<file path="src/rtl/coreahbtoapb3_pkg.sv">
// Shared definitions for the AHB-to-APB3 bridge: FSM state encoding, AHB
// transfer/response codes and small state-decode helpers.
package coreahbtoapb3_pkg;

  typedef enum logic [2:0] {
    ST_IDLE   = 3'd0,
    ST_WDATA  = 3'd1,
    ST_SETUP  = 3'd2,
    ST_ACCESS = 3'd3,
    ST_DONE   = 3'd4,
    ST_ERR1   = 3'd5,
    ST_ERR2   = 3'd6
  } state_e;

  localparam logic [1:0] HTRANS_IDLE   = 2'b00;
  localparam logic [1:0] HTRANS_BUSY   = 2'b01;
  localparam logic [1:0] HTRANS_NONSEQ = 2'b10;
  localparam logic [1:0] HTRANS_SEQ    = 2'b11;

  localparam logic HRESP_OKAY  = 1'b0;
  localparam logic HRESP_ERROR = 1'b1;

  function automatic logic trans_active(input logic [1:0] htrans);
    logic active;
    case (htrans)
      HTRANS_NONSEQ, HTRANS_SEQ: active = 1'b1;
      HTRANS_IDLE, HTRANS_BUSY:  active = 1'b0;
      default:                   active = 1'b0;
    endcase
    return active;
  endfunction

  // States in which the slave is ready and a new address phase may be taken
  function automatic logic hready_for(input state_e s);
    return (s == ST_IDLE) || (s == ST_DONE) || (s == ST_ERR2);
  endfunction

  function automatic logic hresp_for(input state_e s);
    return ((s == ST_ERR1) || (s == ST_ERR2)) ? HRESP_ERROR : HRESP_OKAY;
  endfunction

endpackage

</file>
<file path="src/rtl/ahbtoapb3_timeout_counter.sv">
// Counts PENABLE-high cycles that are still waiting for PREADY; flags the last
// permitted cycle. A zero limit disables the flag.
module ahbtoapb3_timeout_counter (
  input  logic        clk_i,
  input  logic        rst_i,
  input  logic        en_i,
  input  logic        clr_i,
  input  logic [15:0] limit_i,
  output logic        hit_o
);

  logic [15:0] count_q, count_d;

  always_comb begin
    if (clr_i) begin
      count_d = 16'd0;
    end else if (en_i) begin
      count_d = count_q + 16'd1;
    end else begin
      count_d = count_q;
    end
  end

  always_ff @(posedge clk_i) begin
    if (rst_i) begin
      count_q <= 16'd0;
    end else begin
      count_q <= count_d;
    end
  end

  assign hit_o = (limit_i != 16'd0) && (count_q == (limit_i - 16'd1));

endmodule

</file>
<file path="src/rtl/ahbtoapb3_transfer_ctrl.sv">
// AHB-Lite slave transfer controller of the AHB-to-APB3 bridge: registers AHB
// address phases onto APB and hands PENABLE timing to the downstream scheduler.
module ahbtoapb3_transfer_ctrl
  import coreahbtoapb3_pkg::*;
#(
  parameter int ADDR_WIDTH     = 32,
  parameter int DATA_WIDTH     = 32,
  parameter int TIMEOUT_CYCLES = 0
) (
  input  logic                  HCLK,
  input  logic                  HRESET,
  input  logic                  HSEL,
  input  logic [1:0]            HTRANS,
  input  logic                  HWRITE,
  input  logic [ADDR_WIDTH-1:0] HADDR,
  input  logic [DATA_WIDTH-1:0] HWDATA,
  input  logic                  HREADY,
  output logic                  HREADYOUT,
  output logic                  HRESP,
  output logic [DATA_WIDTH-1:0] HRDATA,
  output logic                  PSEL,
  output logic [ADDR_WIDTH-1:0] PADDR,
  output logic                  PWRITE,
  output logic [DATA_WIDTH-1:0] PWDATA,
  input  logic [DATA_WIDTH-1:0] PRDATA,
  input  logic                  PREADY,
  input  logic                  PSLVERR,
  input  logic                  PENABLE,
  output logic                  setPenable,
  output logic                  clrPenable
);

  localparam logic [15:0] TimeoutLimit = 16'(TIMEOUT_CYCLES);

  state_e                state_q, state_d;
  logic                  psel_q, psel_d;
  logic [ADDR_WIDTH-1:0] paddr_q, paddr_d;
  logic                  pwrite_q, pwrite_d;
  logic [DATA_WIDTH-1:0] pwdata_q, pwdata_d;
  logic [DATA_WIDTH-1:0] hrdata_q, hrdata_d;
  logic                  setpen_q, setpen_d;
  logic                  hreadyout_q, hresp_q;

  logic accept_s, access_s, cnt_hit_s, timeout_hit_s, complete_s;

  assign access_s      = (state_q == ST_ACCESS);
  assign accept_s      = HSEL & HREADY & trans_active(HTRANS);
  // PREADY always beats the timeout, so PSLVERR alone decides a late-ready response
  assign timeout_hit_s = cnt_hit_s & ~PREADY;
  assign complete_s    = access_s & PENABLE & (PREADY | timeout_hit_s);

  ahbtoapb3_timeout_counter u_timeout (
    .clk_i   (HCLK),
    .rst_i   (HRESET),
    .en_i    (access_s & PENABLE & ~PREADY),
    .clr_i   (~access_s),
    .limit_i (TimeoutLimit),
    .hit_o   (cnt_hit_s)
  );

  always_comb begin
    state_d  = state_q;
    psel_d   = psel_q;
    paddr_d  = paddr_q;
    pwrite_d = pwrite_q;
    pwdata_d = pwdata_q;
    hrdata_d = hrdata_q;
    setpen_d = 1'b0;
    case (state_q)
      ST_IDLE, ST_DONE, ST_ERR2: begin
        if (accept_s) begin
          paddr_d  = HADDR;
          pwrite_d = HWRITE;
          if (HWRITE) begin
            state_d = ST_WDATA;
          end else begin
            state_d  = ST_SETUP;
            psel_d   = 1'b1;
            setpen_d = 1'b1;
          end
        end else begin
          state_d = ST_IDLE;
        end
      end
      ST_WDATA: begin
        pwdata_d = HWDATA;
        state_d  = ST_SETUP;
        psel_d   = 1'b1;
        setpen_d = 1'b1;
      end
      ST_SETUP: state_d = ST_ACCESS;
      ST_ACCESS: begin
        if (complete_s) begin
          if (!pwrite_q) begin
            hrdata_d = PRDATA;
          end else begin
            hrdata_d = hrdata_q;
          end
          psel_d  = 1'b0;
          state_d = (PSLVERR | timeout_hit_s) ? ST_ERR1 : ST_DONE;
        end else begin
          state_d = ST_ACCESS;
        end
      end
      ST_ERR1: state_d = ST_ERR2;
      default: begin
        state_d = ST_IDLE;
        psel_d  = 1'b0;
      end
    endcase
  end

  // AHB response flags are decoded from the next state so they stay registered
  always_ff @(posedge HCLK) begin
    if (HRESET) begin
      state_q     <= ST_IDLE;
      psel_q      <= 1'b0;
      paddr_q     <= '0;
      pwrite_q    <= 1'b0;
      pwdata_q    <= '0;
      hrdata_q    <= '0;
      setpen_q    <= 1'b0;
      hreadyout_q <= 1'b1;
      hresp_q     <= HRESP_OKAY;
    end else begin
      state_q     <= state_d;
      psel_q      <= psel_d;
      paddr_q     <= paddr_d;
      pwrite_q    <= pwrite_d;
      pwdata_q    <= pwdata_d;
      hrdata_q    <= hrdata_d;
      setpen_q    <= setpen_d;
      hreadyout_q <= hready_for(state_d);
      hresp_q     <= hresp_for(state_d);
    end
  end

  assign HREADYOUT  = hreadyout_q;
  assign HRESP      = hresp_q;
  assign HRDATA     = hrdata_q;
  assign PSEL       = psel_q;
  assign PADDR      = paddr_q;
  assign PWRITE     = pwrite_q;
  assign PWDATA     = pwdata_q;
  assign setPenable = setpen_q;
  assign clrPenable = complete_s;

endmodule

</file>
<file path="config.mk">
export PLATFORM = asap7
export DESIGN_NAME = ahbtoapb3_transfer_ctrl
export DESIGN_NICKNAME = d
export VERILOG_FILES = /design/src/rtl/coreahbtoapb3_pkg.sv /design/src/rtl/ahbtoapb3_timeout_counter.sv /design/src/rtl/ahbtoapb3_transfer_ctrl.sv
export SDC_FILE = /design/constraint.sdc
export NUM_CORES = 1
export LEC_CHECK = 0
export ABC_AREA = 1
export CAP_MARGIN = 30
export CORE_AREA = 1.2 1.2 15.9 13.2
export CORNER = TC
export CTS_BUF_LIST = BUFx2_ASAP7_75t_R BUFx4_ASAP7_75t_R BUFx8_ASAP7_75t_R
export DETAILED_ROUTE_END_ITERATION = 8
export DIE_AREA = 0 0 17.1 14.4
export DONT_BUFFER_PORTS = 1
export GPL_ROUTABILITY_DRIVEN = 0
export PLACE_DENSITY_LB_ADDON = 0.3
export SETUP_SLACK_MARGIN = 30.0
export SYNTH_ARGS = -nofsm -noshare
export SYNTH_HDL_FRONTEND = slang
export SYNTH_HIERARCHICAL = 1
export SYNTH_MINIMUM_KEEP_SIZE = 0
export SYNTH_SLANG_ARGS = --single-unit
</file>
<file path="constraint.sdc">
# times in ps, capacitances in fF
create_clock -name HCLK -period 495 [get_ports HCLK]
set_clock_uncertainty 15 [all_clocks]
set_input_delay 74.25 -clock HCLK [delete_from_list [all_inputs] [get_ports HCLK]]
set_output_delay 74.25 -clock HCLK [all_outputs]
set_load 2 [all_outputs]
</file>
==> metrics.cfg, run 1 <==
[timing]
setup_slack_ps=110
hold_viol_final=0
final.period_utilization_pct=77.8
slew_headroom_pct=17.6
min_period_ps=385
report.final.slew_viol_count=0
grt_setup_unrepaired=no
tns_ps=0
max_freq_ghz=2.60
setup_viol=0
worst_pin_slew_ps=264

[min_path]
whs_path_depth=2
hp-start=HWDATA[9]
hp-class=in -> reg
min_to=PWDATA[9]

[placed_design]
hpwl_um=1340
dpl.cell_count=801
place_ws_ps=112
numPortBuffers=0

[yosys]
syn_inst=712
seq_area_frac_synth_pct=37.8
ys_ff_latch=120
synth_area_um2=92.6
ys_warn_count=33
synth_area_per_cell_um2=0.130
synth.distinct_cells=32

[global_route]
grtUsageTotal_pct=9.13
grt_pass1_wl_um=2960
first_global_vias=6032
grt_overflow_total=0
grt_max_degree=67

[worst_setup_path]
cp_max_fo=5
timing.rr.end=u_timeout/count_q[7]
end_kind=register
rrSetupSlack_ps=110
rr_worst_depth=10
reg2reg_from=state_q[2]
crit_required_ps=543
worst_setup_path_start_kind=register
critPathKind=reg -> reg
critical_path_arrival_ps=433

[floorplan]
ios=208
initial_utilization_pct=54.5
dieWidth_um=17.1
die_y_um=14.4
core_region_area_um2=170
std_cell_rows=43
die_area_um2=246

[cells_and_area]
fin_cells=968
layout.nets=975
drive_gt1_share_pct=40.0
nFillCells=790
n_antenna_cell=0
final_common_cell=INVx1
multiInputGateArea_um2=47.1
syn_to_final_growth_pct=17.3
regArea_um2=35.0
final_cell_mix=INVx1 (141), BUFx2 (136), OA21x2 (132)

[clock_network]
cts_max_path_buffers=2
clkTransAtPathRegs_ps=17
cts-root-buf=BUFx4
tritoncts=done
cts_post_setup_buffers_inserted=0
clk_latency_ps=77
h-tree-depth=4
numCtsBuffers=17
cts.sinks=120

[detailed_routing]
drc=0
wl_m4_um=186
wl_m2_um=692
wire_per_inst_um=2.01
via_per_inst=6.62
drt-pass1-iter-count=4
vias=6407
ant_nets=0
drtIter0Drc=70
dr_wl_m3_um=899
wirelength_um=1940

[power]
internal_power_mw=0.480
pwr-share-comb_pct=15.0
peakVddDrop_mv=3.23
powerDensity_nw_per_um2=6210
clkPwrFrac_pct=39.1
switching_share_pct=28.8
p_switching_mw=0.194
p_seq_share_pct=46.0
p_total_mw=0.674
p_leak_nw=97.8

[status]
status=completed

[job]
max-cap-violations=0

## synthesized netlist by cell type
cell	n	share of area, %
AND2x2	7	0.66
AND3x1	13	1.2
AO21x1	8	0.76
AOI211x1	1	0.19
AOI21x1	48	6.0
BUFx10	1	0.22
BUFx12f	4	1.1
BUFx2	31	2.4
BUFx3	2	0.19
BUFx6f	2	0.31
DFFHQNx1	120	38
INVx1	143	6.8
INVx2	1	0.063
INVx5	2	0.22
NAND2x1	31	2.9
NAND2x2	3	0.47
NAND3x1	31	5.4
NAND3x2	10	3.1
NOR2x1	38	3.6
NOR2x2	3	0.47
NOR3x1	5	0.87
NOR3x2	2	0.63
OA21x2	132	15
OA31x2	1	0.24
OAI21x1	48	6.0
OAI22x1	1	0.16
OR3x1	5	0.47
OR4x1	2	0.22
TIELOx1	1	0.047
XNOR2x2	6	1.0
XOR2x1	1	0.19
XOR2x2	9	1.6
## layer usage
layer  vias up  global-route usage [%]  part of all wire, %
M1        2539                       -                    -
M2        3298                    19.0                   36
M3         429                    17.1                   46
M4         141                    3.92                  9.6
M5           0                    4.99                  8.4
M6           0                       0                    0
M7           -                       0                    0
## power by group through the flow
stage | clock, mW | sequential (mW) | combinational, mW
after floorplan | 0 | 0.319 | 0.0783
after global placement | 0 | 0.320 | 0.0763
after detailed placement | 0 | 0.320 | 0.0771
after CTS | 0.266 | 0.310 | 0.0954
after global routing | 0.275 | 0.310 | 0.106
final | 0.263 | 0.310 | 0.101
## cell families (layout without fill, tap and decap cells)
kind of cell,count (synthesis),after routing,share of synthesized area [%]
flip-flops,120,120,37.8
XOR/XNOR,16,16,2.79
other,1,37,0.0472
AND/OR/NAND/NOR,150,150,20.1
buffers and inverters,186,320,11.3
AO/OA/AOI/OAI,239,239,28.0
## sequential cells by signal, summed over array words and instances (netlist names), 3 cells and up
register and cells:
HRDATA 32, PADDR 32, PWDATA 32, state_q 3, u_timeout/count_q 16
## area by class of cell
class	count	share of cell area (%)
repair buffers	142	9.68
inverters	146	6.03
clock buffers	18	2.74
flip-flops and latches	120	32.2
tie cells	37	1.49
clock inverters	14	2.23
well taps	86	2.31
multi-input cells	405	43.3
## worst max-delay path by stage
stage	startpoint	endpoint	slack, ps	cells after the start
floorplan	state_q[2]	u_timeout/count_q[7]	133	10
global placement	state_q[2]	u_timeout/count_q[7]	117	10
global route	state_q[2]	u_timeout/count_q[7]	97	10
detailed placement	state_q[2]	u_timeout/count_q[7]	112	10
finish	state_q[2]	u_timeout/count_q[7]	110	10
CTS	state_q[2]	u_timeout/count_q[7]	113	10
## critical path, cell delays in order (launching register included)
cell and delay, ps:
DFFHQNx1 78, INVx5 19, NOR3x1 25, AND3x1 45, AND3x1 45, NAND2x1 26
NOR2x1 21, INVx1 19, OR3x1 36, NAND2x1 13, AND3x1 26
## stage by stage
stage                     util [%]  hold slack [ps]  area (um^2)
after floorplan                  -             48.2         94.2
after global placement        55.0             50.3         93.4
after detailed placement      55.0             52.1         93.4
after CTS                     62.4            0.817          106
after global routing          63.9          -0.0205          109
final                         63.9             4.90          109
## repair_timing
item                       in CTS  in global routing
resized for setup               0                  0
hold buffers                   99                 36
hold endpoints to repair      104                 36
setup endpoints to repair       0                  0
No activity file was read; power rests on OpenSTA's default activity.
==> run 2, diff against run 1 <==
Clock period 495 ps to 317 ps, I/O delays scaled along.
==> run 2 against run 1 <==
  * The run now ends with negative setup slack unresolved
  * Sequential cell count is the same
  * Register-to-register slack got worse by 110 ps
  * Count of clock-buffer cells in the layout is 1 higher
  * Sequential power grew 56%
==> metrics.cfg, run 2 (same netlist as run 1, synthesis figures left out) <==
[status]
status=finished, violations left
violations=negative setup slack

[worst_setup_path]
critical_path_arrival_ps=257
reg2reg_from=state_q[2]
rr_worst_depth=12
rrSetupSlack_ps=3
crit_required_ps=254
critPathKind=reg -> out
timing.rr.end=u_timeout/count_q[15]
cp_max_fo=7
end_kind=primary output
worst_setup_path_start_kind=register

[clock_network]
cts-root-buf=BUFx4
tritoncts=done
clkTransAtPathRegs_ps=17
cts_max_path_buffers=2
clk_latency_ps=77
cts.sinks=120
numCtsBuffers=17
h-tree-depth=4

[detailed_routing]
wirelength_um=2350
dr_wl_m3_um=1190
drtIter0Drc=117
ant_nets=0
drc=0
via_per_inst=6.51
vias=7549
wire_per_inst_um=2.03
wl_m2_um=754
drt-pass1-iter-count=4
wl_m4_um=254

[floorplan]
core_region_area_um2=170
dieWidth_um=17.1
ios=208
initial_utilization_pct=54.5
std_cell_rows=43
die_area_um2=246
die_y_um=14.4

[placed_design]
numPortBuffers=0
hpwl_um=1410
dpl.cell_count=822
place_ws_ps=10.2

[timing]
setup_slack_ps=-2.56
report.final.slew_viol_count=0
final.period_utilization_pct=101
setup_viol=1
hold_viol_final=0
slew_headroom_pct=30.2
min_period_ps=320
max_freq_ghz=3.13
worst_pin_slew_ps=223
grt_setup_unrepaired=yes
tns_ps=-2.56

[cells_and_area]
utilization_pct=73.0
fin_cells=1160
final_cell_mix=BUFx2 (287), INVx1 (138), OA21x2 (132)
n_antenna_cell=0
final_common_cell=BUFx2
drive_gt1_share_pct=51.9
syn_to_final_growth_pct=33.9
layout.nets=1167

[global_route]
grt_max_degree=41
first_global_vias=6608
grt_pass1_wl_um=3260
grtUsageTotal_pct=10.1
grt_overflow_total=0

[job]
max-cap-violations=0

[min_path]
hp-start=HWRITE
hp-class=in -> reg
whs_path_depth=4
min_to=HREADYOUT

[power]
powerDensity_nw_per_um2=8890
peakVddDrop_mv=4.91
p_leak_nw=119

==> run 2: layout make-up <==
cell class,count,area (um^2)
clock buffers,19,3.25
clock inverters,13,1.37
fillers,671,45.9
inverters,146,6.60
multi-input cells,405,47.7
flip-flops and latches,120,35.0
well taps,86,2.51
tie cells,37,1.62
repair buffers,334,25.9
==> run 2: worst max path at each step <==
stage	from	to	slack (ps)	cells past startpoint
detailed placement	state_q[2]	u_timeout/count_q[14]	10	10
finish	state_q[2]	clrPenable	-3	6
global placement	state_q[2]	u_timeout/count_q[8]	13	10
floorplan	state_q[2]	u_timeout/count_q[15]	-8	10
global route	state_q[2]	clrPenable	-11	6
CTS	state_q[2]	clrPenable	-4	6
==> run 2: layer usage <==
layer	vias to the layer above	part of all wire (%)	global-route usage, %
M5	0	6.2	4.55
M1	2918	-	-
M6	0	0	0
M3	524	51	20.2
M2	3965	32	19.8
M4	142	11	4.98
M7	-	0	0
==> run 2: report_power, final <==
part,total (mW),switching (mW),internal (mW)
clock network,0.418,0.201,0.217
registers,0.483,0.00568,0.477
logic,0.201,0.104,0.0975
total,1.10,0.311,0.792
==> run 2: metrics by stage <==
stage               hold slack [ps]  power [mW]  area (um^2)
detailed placement             37.8       0.624         96.1
CTS                           -23.7        1.07          115
global placement               37.8       0.622         96.1
global route                 -0.461        1.13          124
finish                         3.39        1.10          124
floorplan                      24.7       0.621         94.8
==> run 2: worst max-delay path, cell delays in order, from the launching register on <==
cell	delay (ps)
DFFHQNx2	70
INVx5	13
BUFx6f	18
NOR2x2	12
NAND2x2	18
NOR3x2	18
BUFx12f	27
==> run 2: timing repair <==
item,4_1_cts,5_1_grt
setup buffers,12,6
setup endpoints to repair,8,96
hold endpoints to repair,110,66
pin swaps,12,9
gates resized for setup,7,11
hold buffers,174,114
==> run 3, diff against run 2 <==
Settings changed: CORE_AREA 1.2 1.2 15.9 13.2 to 1.2 1.2 11.2 18.7, DIE_AREA 0 0 17.1 14.4 to 0 0 12.4 19.9.
==> run 3 against run 2 <==
  * The run now ends clean
  * Maximum frequency increased by 1.2%
  * Count of clock-buffer cells in the layout is 1 higher
  * Setup slack improved by 3.9 ps
  * Final area rose by 3.1%
  * Die area up 0.21%
  * Utilization increased by 1.5 points
  * Via count shrank 2.4%
  * Wire length is 0.38% lower
  * Register-to-register slack got worse by 2 ps
  * Critical path type unchanged
  * Largest power group unchanged
  * Highest routed layer unchanged
==> metrics.cfg, run 3 (same netlist as run 1, synthesis figures left out) <==
[detailed_routing]
drt-pass1-iter-count=4
vias=7370
drc=0
drtIter0Drc=134
wirelength_um=2340
wire_per_inst_um=1.92
via_per_inst=6.06
ant_nets=0

[min_path]
whs_path_depth=4
hp-start=PRDATA[27]
min_to=HRDATA[27]
hp-class=in -> reg

[global_route]
grt_max_degree=67
grt_pass1_wl_um=3310
grt_overflow_total=0
first_global_vias=6808
grtUsageTotal_pct=10.4

[timing]
max_freq_ghz=3.17
final.period_utilization_pct=99.6
worst_pin_slew_ps=267
hold_viol_final=0
grt_setup_unrepaired=yes
report.final.slew_viol_count=0
slew_headroom_pct=16.6
whs_ps=4.20
min_period_ps=316
setup_viol=0

[worst_setup_path]
rr_worst_depth=11
cp_max_fo=7
cp_slowest_cell=DFFHQNx2
end_kind=primary output
rrSetupSlack_ps=2
critical_path_arrival_ps=253
reg2reg_from=state_q[2]
critPathKind=reg -> out
worst_setup_path_start_kind=register
crit_required_ps=254
slowest_delay_ps=69
timing.rr.end=u_timeout/count_q[8]
path_cells=INVx5 > BUFx6f > NOR2x2 > NAND2x2 > NOR3x2 > BUFx12f

[cells_and_area]
final_cell_mix=BUFx2 (298), INVx1 (139), OA21x2 (132)
syn_to_final_growth_pct=38.1
n_antenna_cell=0
fin_cells=1216
final_common_cell=BUFx2
final_area_um2=128
nFillCells=690
utilization_pct=74.5
layout.nets=1181
drive_gt1_share_pct=53.1

[placed_design]
placed_area_um2=97.4
hpwl_um=1440
dpl.cell_count=864
numPortBuffers=0

[clock_network]
clkTransAtPathRegs_ps=16
numCtsBuffers=17
h-tree-depth=4
clk_latency_ps=77
tritoncts=done
cts.sinks=120
cts_max_path_buffers=2
cts-root-buf=BUFx4

[power]
powerDensity_nw_per_um2=8690
p_total_mw=1.11
p_leak_nw=124
peakVddDrop_mv=5.39

[status]
status=completed

[floorplan]
dieWidth_um=12.4
die_y_um=19.9
core_region_area_um2=172
std_cell_rows=64
ios=208
initial_utilization_pct=53.9
die_area_um2=247

[job]
max-cap-violations=0

[run 3: critical path, delay by kind of cell, from the launching register on]
kind	cells	cell delay (ps)
buffers and inverters	3	57
DFF	1	69
and+or+nand+nor	3	46
[run 3: routing by layer]
layer | routed length (um) | track usage [%]
M2 | 667 | 18.0
M3 | 1290 | 23.5
M4 | 234 | 4.73
M5 | 145 | 4.33
M6 | 0 | 0
M7 | 0 | 0
[run 3: stage by stage]
step | setup TNS (ps) | worst slack (ps)
final | 0 | 1.30
after global routing | -33.5 | -12.3
after CTS | -5.55 | -5.55
after detailed placement | 0 | 11.0
after global placement | 0 | 15.9
after floorplan | -17.1 | -7.66
[run 3: timing repair]
| action | 4_1_cts | 5_1_grt |
|---|---|---|
| pin swaps | 9 | 18 |
| endpoints found under the setup margin | 6 | 89 |
| gates resized for setup | 9 | 23 |
| hold buffers | 183 | 116 |
| gates cloned | 0 | 2 |
| hold endpoints to repair | 107 | 68 |
| setup buffers | 11 | 8 |
[run 3: area by class of cell]
type / instances / area, um^2 / area share, %
Timing Repair Buffer: 348 / 27.4 / 21.4
Multi-Input combinational cell: 405 / 48.9 / 38.2
Inverter: 146 / 6.58 / 5.14
Tap cell: 128 / 3.73 / 2.92
Clock inverter: 12 / 1.34 / 1.05
Tie cell: 37 / 1.62 / 1.27
Clock buffer: 20 / 3.32 / 2.60
Sequential cell: 120 / 35.0 / 27.4
[run 3: worst max-delay path by stage]
stage                    start                     to  slack [ps]  depth (start not counted)
global placement    state_q[2]   u_timeout/count_q[8]          16                         10
finish              state_q[2]             clrPenable           1                          6
floorplan           state_q[2]  u_timeout/count_q[15]          -8                         10
CTS                 state_q[2]             clrPenable          -6                          6
global route        state_q[2]             clrPenable         -12                          6
detailed placement  state_q[2]  u_timeout/count_q[14]          11                         10
[run 3: power by group]
part	total (mW)	leakage, nW	internal, mW	switching, mW
Combinational	0.206	92.0	0.100	0.106
Clock	0.421	5.85	0.220	0.201
Sequential	0.483	26.6	0.477	0.00577
